This design was run with a modified .lib file in place of the original IHP SG13G2 PDK's. Gate delays, capacitances and power were changed (see the excerpt below), so these are not the results of the original IHP SG13G2. The PDK's .lef, .gds and wire RC files are unchanged.

**config.mk**
```make
export PLATFORM = ihp-sg13g2
export DESIGN_NAME = downstream_vc_credit_manager
export DESIGN_NICKNAME = d
export VERILOG_FILES = /design/src/rtl/downstream_vc_credit_manager.sv
export SDC_FILE = /design/constraint.sdc
export NUM_CORES = 1
export LEC_CHECK = 0
export ABC_AREA = 1
export BUFFER_PORTS_ARGS = -buffer_cell sg13g2_buf_1
export CAP_MARGIN = 20
export CORE_ASPECT_RATIO = 1.1
export CORE_MARGIN = 20
export CORE_UTILIZATION = 54
export CTS_CLUSTER_DIAMETER = 50
export DETAILED_ROUTE_END_ITERATION = 10
export LIB_FILES = /design/modified/sg13g2_stdcell_typ_1p20V_25C.lib
export MAX_ROUTING_LAYER = Metal4
export PLACE_DENSITY = 0.79
export SETUP_SLACK_MARGIN = 0.2
export SKIP_LAST_GASP = 1
export SYNTH_ARGS = -nofsm -noshare
export SYNTH_HDL_FRONTEND = slang
export SYNTH_SLANG_ARGS = --single-unit
```
**constraint.sdc**
```tcl
create_clock -name clk -period 1.6 [get_ports clk]
set_clock_uncertainty 0.2 [all_clocks]
set_input_delay 0.16 -clock clk [delete_from_list [all_inputs] [get_ports clk]]
set_output_delay 0.16 -clock clk [all_outputs]
set_load 0.03 [all_outputs]
```
**src/rtl/downstream_vc_credit_manager.sv**
```systemverilog
// downstream_vc_credit_manager
//   Tracks availability of every downstream virtual channel of a router.
//   Each (port, vc) pair has a credit counter and a small ownership FSM
//   (IDLE -> ACTIVE -> DRAINING -> IDLE). Free VCs are handed out
//   round-robin per output port. Per-VC credit availability and idleness
//   go to the allocators.
//
// Ports
//   clk, rst            clock; asynchronous active-high reset
//   alloc_req_i/_grant_o/alloc_vc_o
//                       per-port VC request, same-cycle grant and granted VC
//   flit_sent_i/_vc_i/_tail_i
//                       flit forwarded downstream, its VC, and its tail marker
//   credit_i/credit_vc_i
//                       credit returned from downstream and its VC
//   credit_avail_o      VC is ACTIVE with at least one free slot
//   idle_vc_o           VC is IDLE (released and fully drained)
//   error_o             sticky protocol-violation flag
module downstream_vc_credit_manager #(
  parameter  int PORT_NUM    = 5,
  parameter  int VC_NUM      = 2,
  parameter  int BUFFER_SIZE = 8,
  localparam int VC_SIZE     = (VC_NUM > 1) ? $clog2(VC_NUM) : 1,
  localparam int CNT_W       = $clog2(BUFFER_SIZE + 1)
) (
  input  logic                              clk,
  input  logic                              rst,
  input  logic [PORT_NUM-1:0]               alloc_req_i,
  output logic [PORT_NUM-1:0]               alloc_grant_o,
  output logic [PORT_NUM-1:0][VC_SIZE-1:0]  alloc_vc_o,
  input  logic [PORT_NUM-1:0]               flit_sent_i,
  input  logic [PORT_NUM-1:0][VC_SIZE-1:0]  flit_vc_i,
  input  logic [PORT_NUM-1:0]               flit_tail_i,
  input  logic [PORT_NUM-1:0]               credit_i,
  input  logic [PORT_NUM-1:0][VC_SIZE-1:0]  credit_vc_i,
  output logic [PORT_NUM-1:0][VC_NUM-1:0]   credit_avail_o,
  output logic [PORT_NUM-1:0][VC_NUM-1:0]   idle_vc_o,
  output logic                              error_o
);

  typedef enum logic [1:0] {
    ST_IDLE   = 2'd0,
    ST_ACTIVE = 2'd1,
    ST_DRAIN  = 2'd2
  } vc_state_e;

  localparam logic [CNT_W-1:0] CNT_FULL = CNT_W'(BUFFER_SIZE);
  localparam logic [CNT_W-1:0] CNT_ZERO = {CNT_W{1'b0}};

  vc_state_e                  state_q [PORT_NUM][VC_NUM];
  vc_state_e                  state_d [PORT_NUM][VC_NUM];
  logic [CNT_W-1:0]           cnt_q   [PORT_NUM][VC_NUM];
  logic [CNT_W-1:0]           cnt_d   [PORT_NUM][VC_NUM];
  logic [PORT_NUM-1:0][VC_SIZE-1:0] rr_q, rr_d;
  logic                       err_q, err_d;

  logic [PORT_NUM-1:0]              grant_s;
  logic [PORT_NUM-1:0][VC_SIZE-1:0] grant_vc_s;

  // State register: FSMs, credit counters, round-robin pointers, error flag.
  always_ff @(posedge clk or posedge rst) begin
    if (rst) begin
      for (int p = 0; p < PORT_NUM; p++) begin
        for (int v = 0; v < VC_NUM; v++) begin
          state_q[p][v] <= ST_IDLE;
          cnt_q[p][v]   <= CNT_FULL;
        end
      end
      rr_q  <= '0;
      err_q <= 1'b0;
    end else begin
      state_q <= state_d;
      cnt_q   <= cnt_d;
      rr_q    <= rr_d;
      err_q   <= err_d;
    end
  end

  // Round-robin search for the first IDLE VC starting at rr_q, on registered
  // state only. Grants are suppressed while reset is asserted.
  always_comb begin
    grant_s    = '0;
    grant_vc_s = '0;
    for (int p = 0; p < PORT_NUM; p++) begin
      for (int k = 0; k < VC_NUM; k++) begin
        automatic int idx = (int'(rr_q[p]) + k) % VC_NUM;
        if (!grant_s[p] && alloc_req_i[p] && !rst && (state_q[p][idx] == ST_IDLE)) begin
          grant_s[p]    = 1'b1;
          grant_vc_s[p] = VC_SIZE'(idx);
        end else begin
          grant_s[p]    = grant_s[p];
          grant_vc_s[p] = grant_vc_s[p];
        end
      end
    end
  end

  // Next-state logic: counters, FSM transitions, pointer rotation, error.
  // Tail/drain transitions look at the counter's next value so a VC whose
  // last credit arrives together with the tail goes straight to IDLE.
  always_comb begin
    state_d = state_q;
    cnt_d   = cnt_q;
    rr_d    = rr_q;
    err_d   = err_q;
    for (int p = 0; p < PORT_NUM; p++) begin
      if (grant_s[p]) begin
        rr_d[p] = VC_SIZE'((int'(grant_vc_s[p]) + 1) % VC_NUM);
      end else begin
        rr_d[p] = rr_q[p];
      end
      for (int v = 0; v < VC_NUM; v++) begin
        automatic logic sent_s = flit_sent_i[p] && (int'(flit_vc_i[p]) == v);
        automatic logic cr_s   = credit_i[p] && (int'(credit_vc_i[p]) == v);
        case ({sent_s, cr_s})
          2'b10: begin
            if (cnt_q[p][v] == CNT_ZERO) begin
              err_d = 1'b1;
            end else begin
              cnt_d[p][v] = cnt_q[p][v] - CNT_W'(1);
            end
          end
          2'b01: begin
            if (cnt_q[p][v] == CNT_FULL) begin
              err_d = 1'b1;
            end else begin
              cnt_d[p][v] = cnt_q[p][v] + CNT_W'(1);
            end
          end
          default: cnt_d[p][v] = cnt_q[p][v];
        endcase
        // Only the owner of an ACTIVE VC may send on it.
        if (sent_s && (state_q[p][v] != ST_ACTIVE)) begin
          err_d = 1'b1;
        end else begin
          err_d = err_d;
        end
        case (state_q[p][v])
          ST_IDLE: begin
            if (grant_s[p] && (int'(grant_vc_s[p]) == v)) begin
              state_d[p][v] = ST_ACTIVE;
            end else begin
              state_d[p][v] = ST_IDLE;
            end
          end
          ST_ACTIVE: begin
            if (sent_s && flit_tail_i[p]) begin
              state_d[p][v] = (cnt_d[p][v] == CNT_FULL) ? ST_IDLE : ST_DRAIN;
            end else begin
              state_d[p][v] = ST_ACTIVE;
            end
          end
          ST_DRAIN: begin
            if (cnt_d[p][v] == CNT_FULL) begin
              state_d[p][v] = ST_IDLE;
            end else begin
              state_d[p][v] = ST_DRAIN;
            end
          end
          default: state_d[p][v] = ST_IDLE;
        endcase
      end
    end
  end

  // Output decode from registered state plus the combinational grant.
  always_comb begin
    alloc_grant_o  = grant_s;
    alloc_vc_o     = grant_vc_s;
    credit_avail_o = '0;
    idle_vc_o      = '0;
    for (int p = 0; p < PORT_NUM; p++) begin
      for (int v = 0; v < VC_NUM; v++) begin
        credit_avail_o[p][v] = (state_q[p][v] == ST_ACTIVE) && (cnt_q[p][v] != CNT_ZERO);
        idle_vc_o[p][v]      = (state_q[p][v] == ST_IDLE);
      end
    end
    error_o = err_q;
  end

endmodule

```
**ihp-sg13g2_excerpts/config.mk**
```make
# Some lines of ihp-sg13g2/config.mk
# The design's config.mk overrides what is set with ?=.
export DONT_USE_CELLS += \
sg13g2_lgcp_1 \
sg13g2_sighold \
sg13g2_slgcp_1 \
sg13g2_dfrbp_2
export CORE_MARGIN ?= 17.5
export PLACE_DENSITY ?= 0.65
export MIN_ROUTING_LAYER    ?= Metal2
export MAX_ROUTING_LAYER    ?= Metal5
```
**ihp-sg13g2_excerpts/tech.lef**
```lef
# Some lines of ihp-sg13g2/lef/sg13g2_tech.lef
LAYER Metal2
  TYPE ROUTING ;
  DIRECTION VERTICAL ;
  PITCH 0.48 ;
  WIDTH 0.20 ;
END Metal2
LAYER Metal3
  TYPE ROUTING ;
  DIRECTION HORIZONTAL ;
  PITCH 0.42 ;
  WIDTH 0.20 ;
END Metal3
LAYER Metal4
  TYPE ROUTING ;
  DIRECTION VERTICAL ;
  PITCH 0.48 ;
  WIDTH 0.20 ;
END Metal4
LAYER Metal5
  TYPE ROUTING ;
  DIRECTION HORIZONTAL ;
  PITCH 0.42 ;
  WIDTH 0.20 ;
END Metal5
# Some lines of ihp-sg13g2/lef/sg13g2_stdcell.lef
SITE CoreSite
  CLASS CORE ;
  SIZE 0.48 BY 3.78 ;
END CoreSite
```
**ihp-sg13g2_excerpts/setRC.tcl**
```tcl
# Some lines of ihp-sg13g2/setRC.tcl
# Resistance in kohm and capacitance in pF, per um of wire. Final timing uses extracted values instead.
set_layer_rc -layer Metal2 -resistance 2.53519E-03 -capacitance 1.69121E-04
set_layer_rc -layer Metal3 -resistance 1.54329E-03 -capacitance 1.82832E-04
set_layer_rc -layer Metal4 -resistance 6.31424E-04 -capacitance 1.66454E-04
set_layer_rc -layer Metal5 -resistance 6.84051E-04 -capacitance 8.57431E-05
set_wire_rc -signal -resistance 2.07259E-03 -capacitance 1.73072E-04
set_wire_rc -clock -resistance 2.48603E-03 -capacitance 1.44812E-04
```
**ihp-sg13g2_excerpts/modified/cells.lib**
```liberty
/* modified .lib: these are not the original PDK's values */
/* An excerpt, not the whole library; the values are the modified ones that the flow read. It holds,
   for a selection of cell families, the type with the most total area after synthesis of run 1.
   Some cells of the worst setup path after synthesis of run 1 are included. Delay tables are given
   for some arcs of that path, cut to the rows and columns near its slews and loads. Where several
   tables fit an arc's edges, the slowest sets its delay; tables that set no delay on this path are
   left out. Further tables are examples, with their first few index points only. Other cells,
   attributes and tables are omitted. */
/* /design/modified/sg13g2_stdcell_typ_1p20V_25C.lib (modified) */
library (sg13g2_stdcell_typ_1p20V_25C) {
  delay_model : table_lookup;
  capacitive_load_unit (1,pf);
  leakage_power_unit : "1pW";
  time_unit : "1ns";
  voltage_unit : "1V";
  nom_voltage : 1.2;
  power_lut_template (POWER_7x7ds1) {
    variable_1 : input_transition_time;
    variable_2 : total_output_net_capacitance;
  }
  lu_table_template (TIMING_DELAY_7x7ds1) {
    variable_1 : input_net_transition;
    variable_2 : total_output_net_capacitance;
  }
  power_lut_template (passive_POWER_7x1ds1) {
    variable_1 : input_transition_time;
  }
  cell (sg13g2_a21oi_1) {
    area : 9.072;
    cell_leakage_power : 52.6594;
    pin (Y) {
      direction : "output";
      function : "!((A1*A2)+B1)";
      max_capacitance : 0.3;
      timing () {
        related_pin : "B1";
        timing_sense : negative_unate;
        timing_type : combinational;
        when : "(A1 * !A2)";
        cell_rise (TIMING_DELAY_7x7ds1) {
          index_1 ("0.0966, 0.174");
          index_2 ("0.0234, 0.039");
          values ( \
            "0.217381, 0.310024", \
            "0.251657, 0.345266" \
          );
        }
      }
    }
    pin (A1) {
      direction : "input";
      capacitance : 0.00253169;
      rise_capacitance : 0.00250817;
      fall_capacitance : 0.00255521;
    }
    pin (A2) {
      direction : "input";
      capacitance : 0.00256157;
      rise_capacitance : 0.00260049;
      fall_capacitance : 0.00252265;
    }
    pin (B1) {
      direction : "input";
      capacitance : 0.00241776;
      rise_capacitance : 0.00247699;
      fall_capacitance : 0.00235854;
    }
  }
  cell (sg13g2_dfrbpq_1) {
    area : 48.9888;
    cell_leakage_power : 270.573;
    pin (Q) {
      direction : "output";
      function : "IQ";
      max_capacitance : 0.3;
      timing () {
        related_pin : "CLK";
        timing_sense : non_unate;
        timing_type : rising_edge;
        cell_rise (TIMING_DELAY_7x7ds1) {
          index_1 ("0.0186, 0.0966");
          index_2 ("0.001, 0.0234, 0.039");
          values ( \
            "0.142244, 0.201616, 0.241034", \
            "0.176434, 0.236329, 0.275852" \
          );
        }
      }
    }
    pin (CLK) {
      direction : "input";
      capacitance : 0.00191108;
      rise_capacitance : 0.00204885;
      fall_capacitance : 0.00175034;
      internal_power () {
        rise_power (passive_POWER_7x1ds1) {
          index_1 ("0.0186, 0.0966");
          values ( \
            "0.0133666, 0.0128992" \
          );
        }
      }
    }
    pin (D) {
      direction : "input";
      capacitance : 0.000979538;
      rise_capacitance : 0.000972576;
      fall_capacitance : 0.000986507;
    }
    pin (RESET_B) {
      direction : "input";
      capacitance : 0.0035098;
      rise_capacitance : 0.00351665;
      fall_capacitance : 0.00350408;
    }
    ff (IQ,IQN) {
      clear : "RESET_B'";
      clocked_on : "CLK";
      next_state : "D";
    }
  }
  cell (sg13g2_inv_1) {
    area : 5.4432;
    cell_leakage_power : 51.0326;
    pin (Y) {
      direction : "output";
      function : "!(A)";
      max_capacitance : 0.3;
      timing () {
        related_pin : "A";
        timing_sense : negative_unate;
        timing_type : combinational;
        cell_rise (TIMING_DELAY_7x7ds1) {
          index_1 ("0.0186, 0.0966");
          index_2 ("0.108, 0.18, 0.3");
          values ( \
            "0.36993, 0.601081, 0.985411", \
            "0.4216, 0.653716, 1.03728" \
          );
        }
      }
      internal_power () {
        related_pin : "A";
        rise_power (POWER_7x7ds1) {
          index_1 ("0.0186, 0.0966");
          index_2 ("0.001, 0.0234, 0.039");
          values ( \
            "0.00249013, 0.00320215, 0.00319236", \
            "0.00248939, 0.00280579, 0.00293152" \
          );
        }
      }
    }
    pin (A) {
      direction : "input";
      capacitance : 0.0029248;
      rise_capacitance : 0.00297758;
      fall_capacitance : 0.00287202;
    }
  }
  cell (sg13g2_nand2_1) {
    area : 7.2576;
    cell_leakage_power : 58.4968;
    pin (Y) {
      direction : "output";
      function : "!(A*B)";
      max_capacitance : 0.3;
      timing () {
        related_pin : "A";
        timing_sense : negative_unate;
        timing_type : combinational;
        cell_fall (TIMING_DELAY_7x7ds1) {
          index_1 ("0.6408, 1.263, 2.5074");
          index_2 ("0.001, 0.0234");
          values ( \
            "0.0941671, 0.295561", \
            "0.124344, 0.398767", \
            "0.166674, 0.537117" \
          );
        }
      }
      timing () {
        related_pin : "B";
        timing_sense : negative_unate;
        timing_type : combinational;
        cell_fall (TIMING_DELAY_7x7ds1) {
          index_1 ("0.174, 0.3294");
          index_2 ("0.001, 0.0234");
          values ( \
            "0.0643549, 0.170832", \
            "0.0803298, 0.2154" \
          );
        }
      }
      internal_power () {
        related_pin : "B";
        rise_power (POWER_7x7ds1) {
          index_1 ("0.0186, 0.0966");
          index_2 ("0.001, 0.0234");
          values ( \
            "0.00293477, 0.00315674", \
            "0.00270525, 0.00295194" \
          );
        }
      }
    }
    pin (A) {
      direction : "input";
      capacitance : 0.00207787;
      rise_capacitance : 0.0021079;
      fall_capacitance : 0.00204784;
    }
    pin (B) {
      direction : "input";
      capacitance : 0.00214425;
      rise_capacitance : 0.00222914;
      fall_capacitance : 0.00205934;
    }
  }
  cell (sg13g2_nor2_1) {
    area : 7.2576;
    cell_leakage_power : 58.8757;
    pin (Y) {
      direction : "output";
      function : "!(A+B)";
      max_capacitance : 0.3;
      timing () {
        related_pin : "A";
        timing_sense : negative_unate;
        timing_type : combinational;
        cell_rise (TIMING_DELAY_7x7ds1) {
          index_1 ("0.0186, 0.0966, 0.174");
          index_2 ("0.001, 0.0234");
          values ( \
            "0.0377531, 0.155625", \
            "0.0590495, 0.183636", \
            "0.0706212, 0.208076" \
          );
        }
      }
    }
    pin (A) {
      direction : "input";
      capacitance : 0.00273661;
      rise_capacitance : 0.00271096;
      fall_capacitance : 0.00276226;
    }
    pin (B) {
      direction : "input";
      capacitance : 0.00262715;
      rise_capacitance : 0.00269349;
      fall_capacitance : 0.00256081;
    }
  }
  cell (sg13g2_o21ai_1) {
    area : 9.072;
    cell_leakage_power : 63.32;
    pin (Y) {
      direction : "output";
      function : "!((A1+A2)*B1)";
      max_capacitance : 0.3;
      timing () {
        related_pin : "B1";
        timing_sense : negative_unate;
        timing_type : combinational;
        when : "(!A1 * A2)";
        cell_rise (TIMING_DELAY_7x7ds1) {
          index_1 ("0.0186, 0.0966, 0.174");
          index_2 ("0.001, 0.0234");
          values ( \
            "0.0390548, 0.154756", \
            "0.0744881, 0.219411", \
            "0.0931433, 0.27334" \
          );
        }
      }
    }
    pin (A1) {
      direction : "input";
      capacitance : 0.0032704;
      rise_capacitance : 0.00336025;
      fall_capacitance : 0.00318055;
    }
    pin (A2) {
      direction : "input";
      capacitance : 0.00324038;
      rise_capacitance : 0.00342171;
      fall_capacitance : 0.00305905;
    }
    pin (B1) {
      direction : "input";
      capacitance : 0.00311334;
      rise_capacitance : 0.00320063;
      fall_capacitance : 0.00302605;
    }
  }
}
```
Results with the modified .lib:
# == Word level (Yosys, flattened, before mapping) ==
# Index checks and enable logic that the tools add are counted.
# word_totals
output_inout_bits,31
ff_bits,66
word_cells,457
inputBits,32
# classes
bitwise,30
muxes,160
reduce_logical,131
n_lt_le_gt_ge,10
eq_ne,70
n_addsub,30
# ops
cell,n
32-bit by 2-bit >= comparator with 1-bit output (second input constant),10
1-bit inverter with 32-bit output,5
32-bit inverter,5
2-bit 2-to-1 mux,50
1-bit logical AND,85
4-bit equality test (second input constant),20
4-bit 2-to-1 mux,20
4-bit one-hot mux with 2 select lines,10
1-bit 2-to-1 mux,60
2-bit one-hot mux with 3 select lines,10
4-bit by 1-bit adder with 4-bit output (second input constant),10
2-bit by 1-bit equality test with 1-bit output (second input constant),20
2-bit equality test (second input constant),20
2-bit zero test,20
4-bit zero test,10
4-bit nonzero test,10
4-bit by 1-bit subtractor with 4-bit output (second input constant),10
2-bit by 1-bit != test with 1-bit output (second input constant),10
1-bit one-hot mux with 2 select lines,10
1-bit inverter,15
1-bit adder (second input constant),10
1-bit zero test,6
1-bit AND (first input constant),5

# == Depth between registers and ports, before layout ==
# Gate-level depths: netlist of run 1.
# logic_depth
depth_word,32
mapped_depth,11
ltp_nobuf,11

# == Worst setup path before layout of run 1 ==
# No wires, ideal clock.
# synth_path
kind,input-to-reg
from,in rst
to,reg rr_q[2] (netlist name)
stages,5
setup_slack_ns,-0.291
arrival_ns,1.556
n_path_buf,0
path_cell_list,inv_1 nand2_1 a21oi_1 nand2_1 o21ai_1
# synth_between
word_cells_on_any_way,12
cone_classes,add/sub (1); mux (4); reduce/logical (7)
# synth_rtl
item,line_no,source
start: declaration,27,"input logic rst,"
1-bit zero test (*),87,if (!grant_s[p] && alloc_req_i[p] && !rst && (state_q[p][idx] == ST_IDLE)) begin
1-bit logical AND (2 in a row),87,
1-bit 2-to-1 mux,87,
1-bit zero test,87,
1-bit logical AND (3 in a row),87,
1-bit 2-to-1 mux (*),87,
via alloc_grant_o[2],29,"output logic [PORT_NUM-1:0] alloc_grant_o,"
end signal: assignment,74,rr_q <= rr_d;
end: declaration,54,"logic [PORT_NUM-1:0][VC_SIZE-1:0] rr_q, rr_d;"
# Mark *: on every way through the listed nets, which the timed path passes. The rest lies on a longest branch.
# A chain may end at the register's enable or synchronous reset.

# == The excerpt's cells in the synthesized netlist of run 1 ==
# synth_cells_by_type
cell_type,n,area_um2
dfrbpq_1,66,3233.3
nand2_1,258,1872.5
inv_1,120,653.2
nor2_1,63,457.2
o21ai_1,29,263.1
a21oi_1,18,163.3
types not in the excerpt (13),193,1879.7
total,747,8522.2

# == Slew, load and delay along the worst setup path after synthesis of run 1 ==
# No wires, ideal clock.
# synth_path_start
kind,input-to-reg
port_arrival_ns,0.1600
# synth_arcs
cell_type,pins,edges,input_transition_ns,output_load_pF,arc_delay_ns,out_arrival_ns
inv_1,A -> Y,fall -> rise,0.0000,0.2342,0.7622,0.9222
nand2_1,A -> Y,rise -> fall,1.0988,0.0040,0.1500,1.0722
a21oi_1,B1 -> Y,fall -> rise,0.1399,0.0356,0.3097,1.3820
nand2_1,B -> Y,rise -> fall,0.3271,0.0060,0.1105,1.4924
o21ai_1,B1 -> Y,fall -> rise,0.0732,0.0010,0.0637,1.5561
# synth_path_end
arrival_ns,1.5561
t_required_ns,1.2654
setup_slack_ns,-0.2907

Results with the modified .lib:
==> results by group, run 1 <==
Run status
  • Outcome: complete, but fails checks
  • Failing checks: negative hold slack, max-fanout violations

Yosys
  • Gate Count Post-Synth: 747
  • Synthesized Nets: 779
  • Seq cells post-synth: 66
  • Post-Syn Area per Cell: 11.4 sq um
  • Ys Warns: 1
  • Sequential area share after synthesis: 37.9%
  • Post-synthesis cell type count: 19
  • Synthesized area: 0.00852 sq mm

STA
  • Hold WS: -0.0643 ns
  • Slew HR: 91.4%
  • Max-fanout violation count: 1
  • TNS Setup: 0 ns
  • Fmax achieved: 0.693 GHz
  • Period utilisation layout: 90.2%
  • Min Tclk post-route: 1.44 ns
  • Final setup fails: 0
  • Max-slew violations: 0
  • Unrepaired setup endpoints after global routing: yes
  • Fin. Hold Viols: 5
  • Worst-Margin Slew: 0.214 ns

Setup path
  • Worst r2r src: state_q[18]
  • Critical Path, Cell by Cell: nor2_2 -> inv_2 -> nor2_2 -> o21ai_1 -> buf_1 -> inv_2 -> buf_8
  • CP Max Fanout: 2
  • Crit-path slowest cell: dfrbpq_2
  • Startpoint Class: register
  • Crit path required time: 1.24 ns
  • Worst path arrival time: 1.08 ns
  • Stages on worst setup path: 7
  • CP startpoint: state_q[16]
  • Slowest stage delay, CP: 0.18 ns
  • Worst reg2reg endpoint: rr_q[0]
  • Setup slack, reg-to-reg: 0.17 ns
  • WP buf/inv: 4
  • WS Path Type: register to primary output
  • R2R cell count: 12
  • Crit end category: primary output
  • Crit path to: alloc_vc_o[0]
  • Crit path max-delay family: buffers and inverters

Floorplanning
  • Tap cell count: 0
  • Die H: 172 um
  • Core Box Area: 0.0154 sq mm
  • FP Rows: 34
  • Die Area: 0.0274 sq mm
  • I/O Pins: 63
  • Initial Utilization: 55.5%
  • Die width: 160 um

Placement
  • Post-DP HPWL: 12900 um
  • I/O Buffers: 62
  • Post-place instance area: 0.00907 sq mm
  • Final GP Congestion: 0.672

Pwr
  • Maximum VDD drop: 0.0208 V
  • Combinational Power Share: 38.1%
  • Sw Ratio: 25.6%
  • Clock share of power: 17.8%
  • Sequential share of power: 44.1%
  • Cell Pwr Density: 886 mW/mm^2
  • Leakage: 189 nW
  • Sw Pwr: 0.00244 W
  • Cell-internal power: 0.00709 W
  • Final Power: 0.00952 W

Route
  • Routed len/inst: 18.9 um
  • 1st-iter DRT viols: 245
  • Vias per inst: 5.42
  • Via count: 5049
  • # DRC: 0
  • Drt pass-1 iters: 4
  • Post-route ant nets: 0
  • Wirelength, routed: 17600 um

Final layout
  • Final #Nets: 952
  • Share of layout cells above drive strength 1: 15.8%
  • Fillcell total: 741
  • Commonest non-fill, non-tap cell in the layout: nand2_1
  • Area grow syn2layout: 26.1%
  • # diodes: 0
  • Most frequent cells in the layout: nand2_1 (253), inv_1 (110), buf_1 (99)
  • Post-route cell area: 0.0108 sq mm

Global routing
  • Initial antenna violation count: 0
  • Busiest layer in global routing: Metal2
  • Metal3 Use GR: 11.6%
  • First-pass GRT wire length: 27900 um
  • Tot GR Track Use: 12.1%
  • Total global routing overflow: 0
  • Metal4 Usage GRT: 0.221%
  • Vias in the first global route: 4754
  • Metal2 GRT Util: 24.8%
  • Largest net degree at the start of global routing: 17

Clocking
  • Root buf cell: buf_4
  • Bufs on Longest Clock Path: 2
  • Clk slew on worst S/H paths: 0.04 ns
  • TritonCTS buffer count: 17
  • Total number of H-tree levels: 4
  • Clock insertion delay at the later pin of the skew report: 0.37 ns
  • Sink Count: 66
  • CTS tree: built

Run
  • Max Cap Violations: 0

Min path
  • Worst min path class: input pin to register
## area by class of cell
| type | count | area, sq um | area share (%) |
|---|---|---|---|
| multi-input cells | 549 | 4610 | 42.9 |
| flip-flops and latches | 66 | 3250 | 30.2 |
| repair buffers | 154 | 1630 | 15.1 |
| inverters | 132 | 769 | 7.16 |
| clock buffers | 31 | 494 | 4.59 |
## state kept, by name, summed over array words and instances, names as in the netlist
name,flops
error_o,1
state_q,20
cnt_q,40
rr_q,5
## synthesized netlist by cell type
library cell | count | share of area, %
inv_1 | 120 | 7.7
nor3_2 | 1 | 0.19
nor2b_1 | 28 | 3.0
o21ai_1 | 29 | 3.1
nor2b_2 | 3 | 0.45
nor2_2 | 20 | 2.6
nor3_1 | 1 | 0.11
nand2b_1 | 39 | 4.2
nand2b_2 | 6 | 1.0
nand2_1 | 258 | 22
nand3b_1 | 1 | 0.15
inv_4 | 1 | 0.13
dfrbpq_1 | 66 | 38
nand2_2 | 29 | 3.7
inv_2 | 11 | 0.94
a21oi_1 | 18 | 1.9
a21o_1 | 1 | 0.15
nand3_1 | 52 | 5.5
nor2_1 | 63 | 5.4
## stage by stage
| stage | cells | worst slack (ns) | util [%] |
|---|---|---|---|
| 5_1_grt | 932 | 0.0514 | 70.0 |
| 3_3_place_gp | 821 | 0.312 | 59.0 |
| 2_1_floorplan | 747 | 0.364 | - |
| 3_5_place_dp | 821 | 0.293 | 59.0 |
| 6_report | 932 | 0.157 | 70.0 |
| 4_1_cts | 917 | 0.139 | 68.5 |
## worst min-delay path by stage
stage / from / to / slack [ns] / cells past startpoint
2_1_floorplan: cnt_q[7] / cnt_q[7] / 0.05 / 2
3_3_place_gp: cnt_q[7] / cnt_q[7] / 0.07 / 2
3_5_place_dp: cnt_q[7] / cnt_q[7] / 0.08 / 2
4_1_cts: flit_vc_i[1] / cnt_q[30] / -0.07 / 7
5_1_grt: credit_vc_i[0] / cnt_q[38] / -0.05 / 8
6_report: credit_vc_i[0] / cnt_q[38] / -0.06 / 8
## routing by layer
layer   vias up  wire (um)
Metal5        -          0
Metal4        0        994
Metal2     2201      10100
Metal3      184       6500
Metal1     2664          -
## kinds of logic after synthesis
| kind of cell | count (synthesis) | share of synthesized area (%) |
|---|---|---|
| buffers and inverters | 132 | 8.73 |
| DFF | 66 | 37.9 |
| and+or+nand+nor | 501 | 48.2 |
| AOI/OAI and AO/OA | 48 | 5.15 |
## power groups by stage
stage | logic [W] | registers (W) | clock network [W]
after global placement | 0.00296 | 0.00415 | 0
after detailed placement | 0.00306 | 0.00418 | 0
after global routing | 0.00398 | 0.00426 | 0.00181
after CTS | 0.00342 | 0.00417 | 0.00173
final | 0.00363 | 0.00420 | 0.00170
after floorplan | 0.00239 | 0.00409 | 0
## worst reg2reg max path: stages (launching register included)
cell	delay [ns]
dfrbpq_2	0.18
inv_2	0.03
nand2_2	0.04
o21ai_1	0.18
buf_1	0.12
buf_1	0.07
buf_1	0.07
buf_2	0.08
buf_1	0.08
buf_1	0.07
buf_2	0.09
nand2_2	0.04
o21ai_1	0.06
## what timing repair did
action                     in CTS  in global routing
hold buffers                   48                  5
pin swaps                       3                 11
resized for setup              17                 52
gates cloned                    0                  0
hold endpoints to repair       66                  6
setup endpoints to repair       6                 48
setup buffers                  17                 18
Note: power is estimated with default switching activity, not from simulation.
==> run 2: changes to the inputs <==
- CORE_UTILIZATION: 54 -> 60
- PLACE_DENSITY: 0.79 -> 0.83
- clock period: 1.6 -> 1.49 ns (I/O delays scaled with it)
Results with the modified .lib:
==> run 2 against run 1 <==
The flow finishes with violations (max-fanout violations); first-iteration DRC count grew 66%; combinational power grew 33%; sequential share of layout area shrank 1.1 points; cell area grew 4.6%; clock power grew 9%; utilization grew 12 points; critical path type is now register to register; highest routed layer unchanged.
==> results by group, run 2 (synthesized netlist as in run 1, its figures left out) <==
STA
  • Final setup margin: 0.0313 ns (was 0.157 ns)
  • Max-fanout violation count: 1 (unchanged)
  • Fmax achieved: 0.686 GHz
  • Slew HR: 91.3% (was 91.4%)
  • Period utilisation layout: 97.9%
  • Max-slew violations: 0 (unchanged)
  • Unrepaired setup endpoints after global routing: yes (unchanged)
  • Min Tclk post-route: 1.46 ns
  • Final setup fails: 0 (unchanged)
  • Worst-Margin Slew: 0.217 ns (was 0.214 ns)
  • Fin. Hold Viols: 0 (was 5)

Floorplanning
  • I/O Pins: 63 (unchanged)
  • Die Area: 0.0253 sq mm (was 0.0274 sq mm)
  • Initial Utilization: 62.2% (was 55.5%)
  • Tap cell count: 0 (unchanged)
  • Core Box Area: 0.0137 sq mm (was 0.0154 sq mm)
  • Die width: 154 um (was 160 um)
  • FP Rows: 32 (was 34)
  • Die H: 165 um (was 172 um)

Clocking
  • Total number of H-tree levels: 4 (unchanged)
  • CTS tree: built (unchanged)
  • TritonCTS buffer count: 17 (unchanged)
  • Sink Count: 66 (unchanged)
  • Clock insertion delay at the later pin of the skew report: 0.37 ns (about the same)
  • Root buf cell: buf_4 (unchanged)
  • Bufs on Longest Clock Path: 2 (unchanged)
  • Clk slew on worst S/H paths: 0.04 ns (about the same)

Route
  • Via count: 5573 (was 5049)
  • Drt pass-1 iters: 5 (was 4)
  • # DRC: 0 (unchanged)
  • 1st-iter DRT viols: 407 (was 245)
  • Vias per inst: 5.82 (was 5.42)
  • Routed len/inst: 21.8 um (was 18.9 um)
  • Wirelength, routed: 20900 um (was 17600 um)
  • Post-route ant nets: 0 (unchanged)

Min path
  • Worst min path class: register to register (was input pin to register)

Setup path
  • R2R cell count: 11 (was 12)
  • Crit-path slowest cell: o21ai_1 (was dfrbpq_2)
  • Worst r2r src: state_q[2] (was state_q[18])
  • Critical Path, Cell by Cell: inv_1 -> nand2_2 -> o21ai_1 -> buf_1 -> buf_2 -> buf_8 -> buf_1 -> buf_1 -> buf_2 -> nand2_2 -> o21ai_1 (was nor2_2 -> inv_2 -> nor2_2 -> o21ai_1 -> buf_1 -> inv_2 -> buf_8)
  • Setup slack, reg-to-reg: 0.03 ns (was 0.17 ns)
  • Crit path top cell by count: buf_1
  • Crit path required time: 1.52 ns (was 1.24 ns)
  • Worst reg2reg endpoint: rr_q[4] (was rr_q[0])
  • Slowest stage delay, CP: 0.19 ns (was 0.18 ns)
  • Crit path to: rr_q[4] (was alloc_vc_o[0])
  • Worst path arrival time: 1.49 ns (was 1.08 ns)
  • Startpoint Class: register (unchanged)
  • CP startpoint: state_q[2] (was state_q[16])
  • WS Path Type: register to register (was register to primary output)
  • CP Max Fanout: 3 (was 2)
  • Crit end category: register (was primary output)

Final layout
  • Share of layout cells above drive strength 1: 21.3% (was 15.8%)
  • Most flops, register: cnt_q (unchanged)
  • # diodes: 0 (unchanged)
  • Area grow syn2layout: 32.0% (was 26.1%)
  • Max FFs per register: 40 (unchanged)
  • Top flop regs: cnt_q (40), state_q (20), rr_q (5) (unchanged)
  • Final #Nets: 978 (was 952)
  • Final Util: 82.1% (was 70.0%)
  • Most frequent cells in the layout: nand2_1 (240), buf_1 (129), inv_1 (101) (was nand2_1 (253), inv_1 (110), buf_1 (99))
  • Commonest non-fill, non-tap cell in the layout: nand2_1 (unchanged)

Pwr
  • Final Power: 0.0112 W (was 0.00952 W)
  • Leakage: 148 nW (was 189 nW)
  • Maximum VDD drop: 0.0235 V (was 0.0208 V)
  • Cell Pwr Density: 999 mW/mm^2 (was 886 mW/mm^2)

Global routing
  • Initial antenna violation count: 0 (unchanged)
  • Largest net degree at the start of global routing: 17 (unchanged)
  • Vias in the first global route: 4943 (was 4754)
  • First-pass GRT wire length: 30200 um (was 27900 um)
  • Total global routing overflow: 0 (unchanged)
  • Tot GR Track Use: 14.4% (was 12.1%)

Placement
  • Post-DP HPWL: 13100 um (was 12900 um)
  • Dpl ws: 0.225 ns (was 0.293 ns)
  • I/O Buffers: 62 (unchanged)
  • Final GP Congestion: 0.669 (was 0.672)

Run
  • Max Cap Violations: 0 (unchanged)

Run status
  • Outcome: complete, but fails checks (unchanged)
  • Failing checks: max-fanout violations (was negative hold slack, max-fanout violations)
run 2: cell count changes in the layout (fill, tap and decap cells not counted), sizes merged:
| cell | change |
|---|---|
| dlygate4sd2 | -3 |
| buf | +39 |
| dlygate4sd3 | -10 |
run 2: report_power, final:
group	internal, W	switching, W
logic	0.00268	0.00214
registers	0.00418	0.000386
clock network	0.00137	0.000489
run 2: layout make-up:
| type | instances | area, sq um |
|---|---|---|
| fill | 508 | 2450 |
| inverter | 132 | 793 |
| timing repair buffer | 180 | 1960 |
| multi-input combinational | 549 | 4730 |
| sequential | 66 | 3270 |
| clock buffer | 31 | 494 |
run 2: through the flow:
step	hold WS (ns)	instances	TNS (ns)	instance area [sq um]
final	0.0875	958	0	11200
after global routing	0.104	958	-0.232	11200
after CTS	-0.0509	930	0	10700
after detailed placement	0.0723	821	0	9060
after global placement	0.0717	821	0	9060
after floorplan	0.0480	747	0	8530
run 2: per-layer routing:
metal / track usage, % / up-vias / wire length [um]
Metal5: - / - / 0
Metal4: 1.27 / 0 / 2120
Metal3: 12.6 / 337 / 7150
Metal2: 30.1 / 2525 / 11700
Metal1: - / 2711 / -
run 2: critical path: cells and delay by family (launching register included):
| kind | cells | cell delay, ns |
|---|---|---|
| buf+inv | 7 | 0.57 |
| compound gates | 2 | 0.27 |
| flops | 1 | 0.17 |
| simple gates | 2 | 0.11 |
run 2: worst min path at each step:
| stage | start | endpoint | slack, ns | depth (start not counted) |
|---|---|---|---|---|
| floorplan | cnt_q[7] | cnt_q[7] | 0.05 | 2 |
| global placement | cnt_q[7] | cnt_q[7] | 0.07 | 2 |
| detailed placement | cnt_q[7] | cnt_q[7] | 0.07 | 2 |
| CTS | flit_vc_i[2] | cnt_q[21] | -0.05 | 5 |
| global route | cnt_q[7] | cnt_q[7] | 0.10 | 2 |
| finish | cnt_q[7] | cnt_q[7] | 0.09 | 2 |
run 2: repair_timing:
action                     CTS  global route
setup buffers               43            31
pin swaps                   13            26
hold endpoints to repair    64            14
gates resized for setup     58            99
setup endpoints to repair   19            46
hold buffers                35             6
==> run 3: changes to the inputs <==
- GPL_TIMING_DRIVEN: default -> 0
Results with the modified .lib:
==> run 3 against run 2 <==
The run ends with negative hold slack, max-fanout violations unresolved; wire length shrank 0.40%; setup slack gained 0.0055 ns; die area is the same; cell area grew 1.0%; sequential share of layout area shrank 0.31 points; critical endpoint is now alloc_vc_o[0]; largest cell class unchanged; highest routed layer unchanged.
==> results by group, run 3 (synthesized netlist as in run 1, its figures left out) <==
Run status
  • Outcome: complete, but fails checks (unchanged)
  • Failing checks: negative hold slack, max-fanout violations (was max-fanout violations)

Final layout
  • Share of layout cells above drive strength 1: 21.7% (was 21.3%)
  • Final Non-Filler Cells: 972 (was 958)
  • Most frequent cells in the layout: nand2_1 (243), buf_1 (131), inv_1 (93) (was nand2_1 (240), buf_1 (129), inv_1 (101))
  • # diodes: 0 (unchanged)
  • Max FFs per register: 40 (unchanged)
  • Most flops, register: cnt_q (unchanged)
  • Post-route cell area: 0.0114 sq mm (was 0.0112 sq mm)
  • Top flop regs: cnt_q (40), state_q (20), rr_q (5) (unchanged)
  • Final #Nets: 992 (was 978)
  • Commonest non-fill, non-tap cell in the layout: nand2_1 (unchanged)
  • Area grow syn2layout: 33.4% (was 32.0%)

Placement
  • Post-place instance area: 0.00906 sq mm (about the same)
  • Dpl ws: -0.207 ns (was 0.225 ns)
  • Post-DP HPWL: 12900 um (was 13100 um)
  • Final GP Congestion: 0.670 (was 0.669)
  • Placed insts: 820 (was 821)
  • I/O Buffers: 62 (unchanged)

Route
  • # DRC: 0 (unchanged)
  • Via count: 5642 (was 5573)
  • Wirelength, routed: 20800 um (was 20900 um)
  • Routed len/inst: 21.4 um (was 21.8 um)
  • Drt pass-1 iters: 4 (was 5)
  • Post-route ant nets: 0 (unchanged)
  • 1st-iter DRT viols: 394 (was 407)
  • Vias per inst: 5.80 (was 5.82)

Pwr
  • Leakage: 143 nW (was 148 nW)
  • Combinational Power Share: 42.7% (was 42.8%)
  • Maximum VDD drop: 0.0167 V (was 0.0235 V)
  • Sw Ratio: 26.6% (was 26.8%)
  • Clock share of power: 16.6% (was 16.5%)
  • Cell Pwr Density: 988 mW/mm^2 (was 999 mW/mm^2)
  • Sw Pwr: 0.00299 W (was 0.00301 W)
  • Cell-internal power: 0.00824 W (was 0.00823 W)
  • Sequential share of power: 40.7% (about the same)

STA
  • Worst-Margin Slew: 0.220 ns (was 0.217 ns)
  • Fin. Hold Viols: 1 (was 0)
  • Slew HR: 91.2% (was 91.3%)
  • Max-fanout violation count: 1 (unchanged)
  • Period utilisation layout: 97.5% (was 97.9%)
  • Fmax achieved: 0.688 GHz (was 0.686 GHz)
  • TNS Setup: 0 ns (unchanged)
  • Final setup fails: 0 (unchanged)
  • Min Tclk post-route: 1.45 ns (was 1.46 ns)
  • Hold WS: -0.0341 ns (was 0.0875 ns)
  • Max-slew violations: 0 (unchanged)
  • Final setup margin: 0.0368 ns (was 0.0313 ns)
  • Unrepaired setup endpoints after global routing: yes (unchanged)

Clocking
  • Bufs on Longest Clock Path: 2 (unchanged)
  • TritonCTS buffer count: 17 (unchanged)
  • Clock insertion delay at the later pin of the skew report: 0.38 ns (was 0.37 ns)
  • CTS tree: built (unchanged)
  • Sink Count: 66 (unchanged)
  • Root buf cell: buf_4 (unchanged)
  • Total number of H-tree levels: 4 (unchanged)
  • Clk slew on worst S/H paths: 0.04 ns (about the same)

Run
  • Max Cap Violations: 0 (unchanged)

Floorplanning
  • Die width: 154 um (unchanged)
  • Initial Utilization: 62.2% (unchanged)
  • Core Box Area: 0.0137 sq mm (unchanged)
  • Die Area: 0.0253 sq mm (unchanged)
  • I/O Pins: 63 (unchanged)
  • Die H: 165 um (unchanged)
  • FP Rows: 32 (unchanged)
  • Tap cell count: 0 (unchanged)

Global routing
  • Largest net degree at the start of global routing: 17 (unchanged)
  • First-pass GRT wire length: 29100 um (was 30200 um)
  • Tot GR Track Use: 13.8% (was 14.4%)
  • Initial antenna violation count: 0 (unchanged)
  • Vias in the first global route: 4804 (was 4943)
  • Total global routing overflow: 0 (unchanged)

Setup path
  • Stages on worst setup path: 6 (was 11)
  • Crit path max-delay family: buffers and inverters (unchanged)
  • Startpoint Class: register (unchanged)
  • Crit path required time: 1.14 ns (was 1.52 ns)
  • Crit end category: primary output (was register)
  • CP Max Fanout: 3 (unchanged)
  • Worst r2r src: state_q[14] (was state_q[2])
  • WP buf/inv: 4 (was 7)
  • WS Path Type: register to primary output (was register to register)
  • Crit-path slowest cell: o21ai_1 (unchanged)
  • R2R cell count: 11 (unchanged)
  • Critical Path, Cell by Cell: inv_4 -> nand2_2 -> o21ai_1 -> buf_1 -> inv_2 -> buf_8 (was inv_1 -> nand2_2 -> o21ai_1 -> buf_1 -> buf_2 -> buf_8 -> buf_1 -> buf_1 -> buf_2 -> nand2_2 -> o21ai_1)
  • Worst path arrival time: 1.10 ns (was 1.49 ns)
  • Worst reg2reg endpoint: state_q[14] (was rr_q[4])
  • Setup slack, reg-to-reg: 0.07 ns (was 0.03 ns)
  • Slowest stage delay, CP: 0.19 ns (about the same)

Min path
  • Hold Path End: cnt_q[18] (was cnt_q[7])
  • HP Start: flit_vc_i[2] (was cnt_q[7])
  • Worst min path class: input pin to register (was register to register)
  • Hold path depth: 7 (was 2)
==> run 3: how the worst max path moves through the flow <==
stage,from,to,slack [ns]
after floorplan,state_q[16],rr_q[0],0.25
after global placement,rst,alloc_grant_o[2],-0.04
after detailed placement,rst,alloc_vc_o[2],-0.21
after CTS,state_q[7],alloc_vc_o[3],0.11
after global routing,state_q[18],state_q[18],-0.08
final,state_q[18],alloc_vc_o[0],0.04
==> run 3: repair_timing <==
action,4_1_cts,5_1_grt
resized for setup,68,98
pin swaps,10,24
setup buffers,39,45
hold endpoints to repair,66,23
setup endpoints to repair,20,42
hold buffers,36,12
==> run 3: worst register-to-register path, delay by kind of cell, from the launching register on <==
| family | cells | stage delay (ns) |
|---|---|---|
| and+or+nand+nor | 2 | 0.12 |
| AOI/OAI and AO/OA | 2 | 0.26 |
| buffers and inverters | 7 | 0.53 |
| DFF | 1 | 0.17 |
==> run 3: power by group through the flow <==
stage                     Combinational [W]  Clock [W]  Sequential, W
after global placement              0.00314          0        0.00444
after global routing                0.00518    0.00195        0.00461
after CTS                           0.00388    0.00186        0.00449
after detailed placement            0.00329          0        0.00448
final                               0.00480    0.00186        0.00456
after floorplan                     0.00257          0        0.00439
==> run 3: area by class of cell <==
class | count | area, sq um
Inverter | 132 | 804
Sequential cell | 66 | 3270
Fill cell | 527 | 2340
Timing Repair Buffer | 194 | 2100
Multi-Input combinational cell | 549 | 4700
Clock buffer | 31 | 494
==> run 3: per-layer routing <==
metal	global-route usage, %	up-vias	wire length, um
Metal4	0.690	0	2110
Metal1	-	2747	-
Metal5	-	-	0
Metal2	29.7	2538	11700
Metal3	11.7	357	6980
==> run 3: per-stage QoR <==
stage / total power, W / utilization [%]
final: 0.0112 / 82.9
after global routing: 0.0117 / 82.9
after CTS: 0.0102 / 77.8
after detailed placement: 0.00777 / 66.1
after global placement: 0.00758 / 65.5
after floorplan: 0.00696 / -
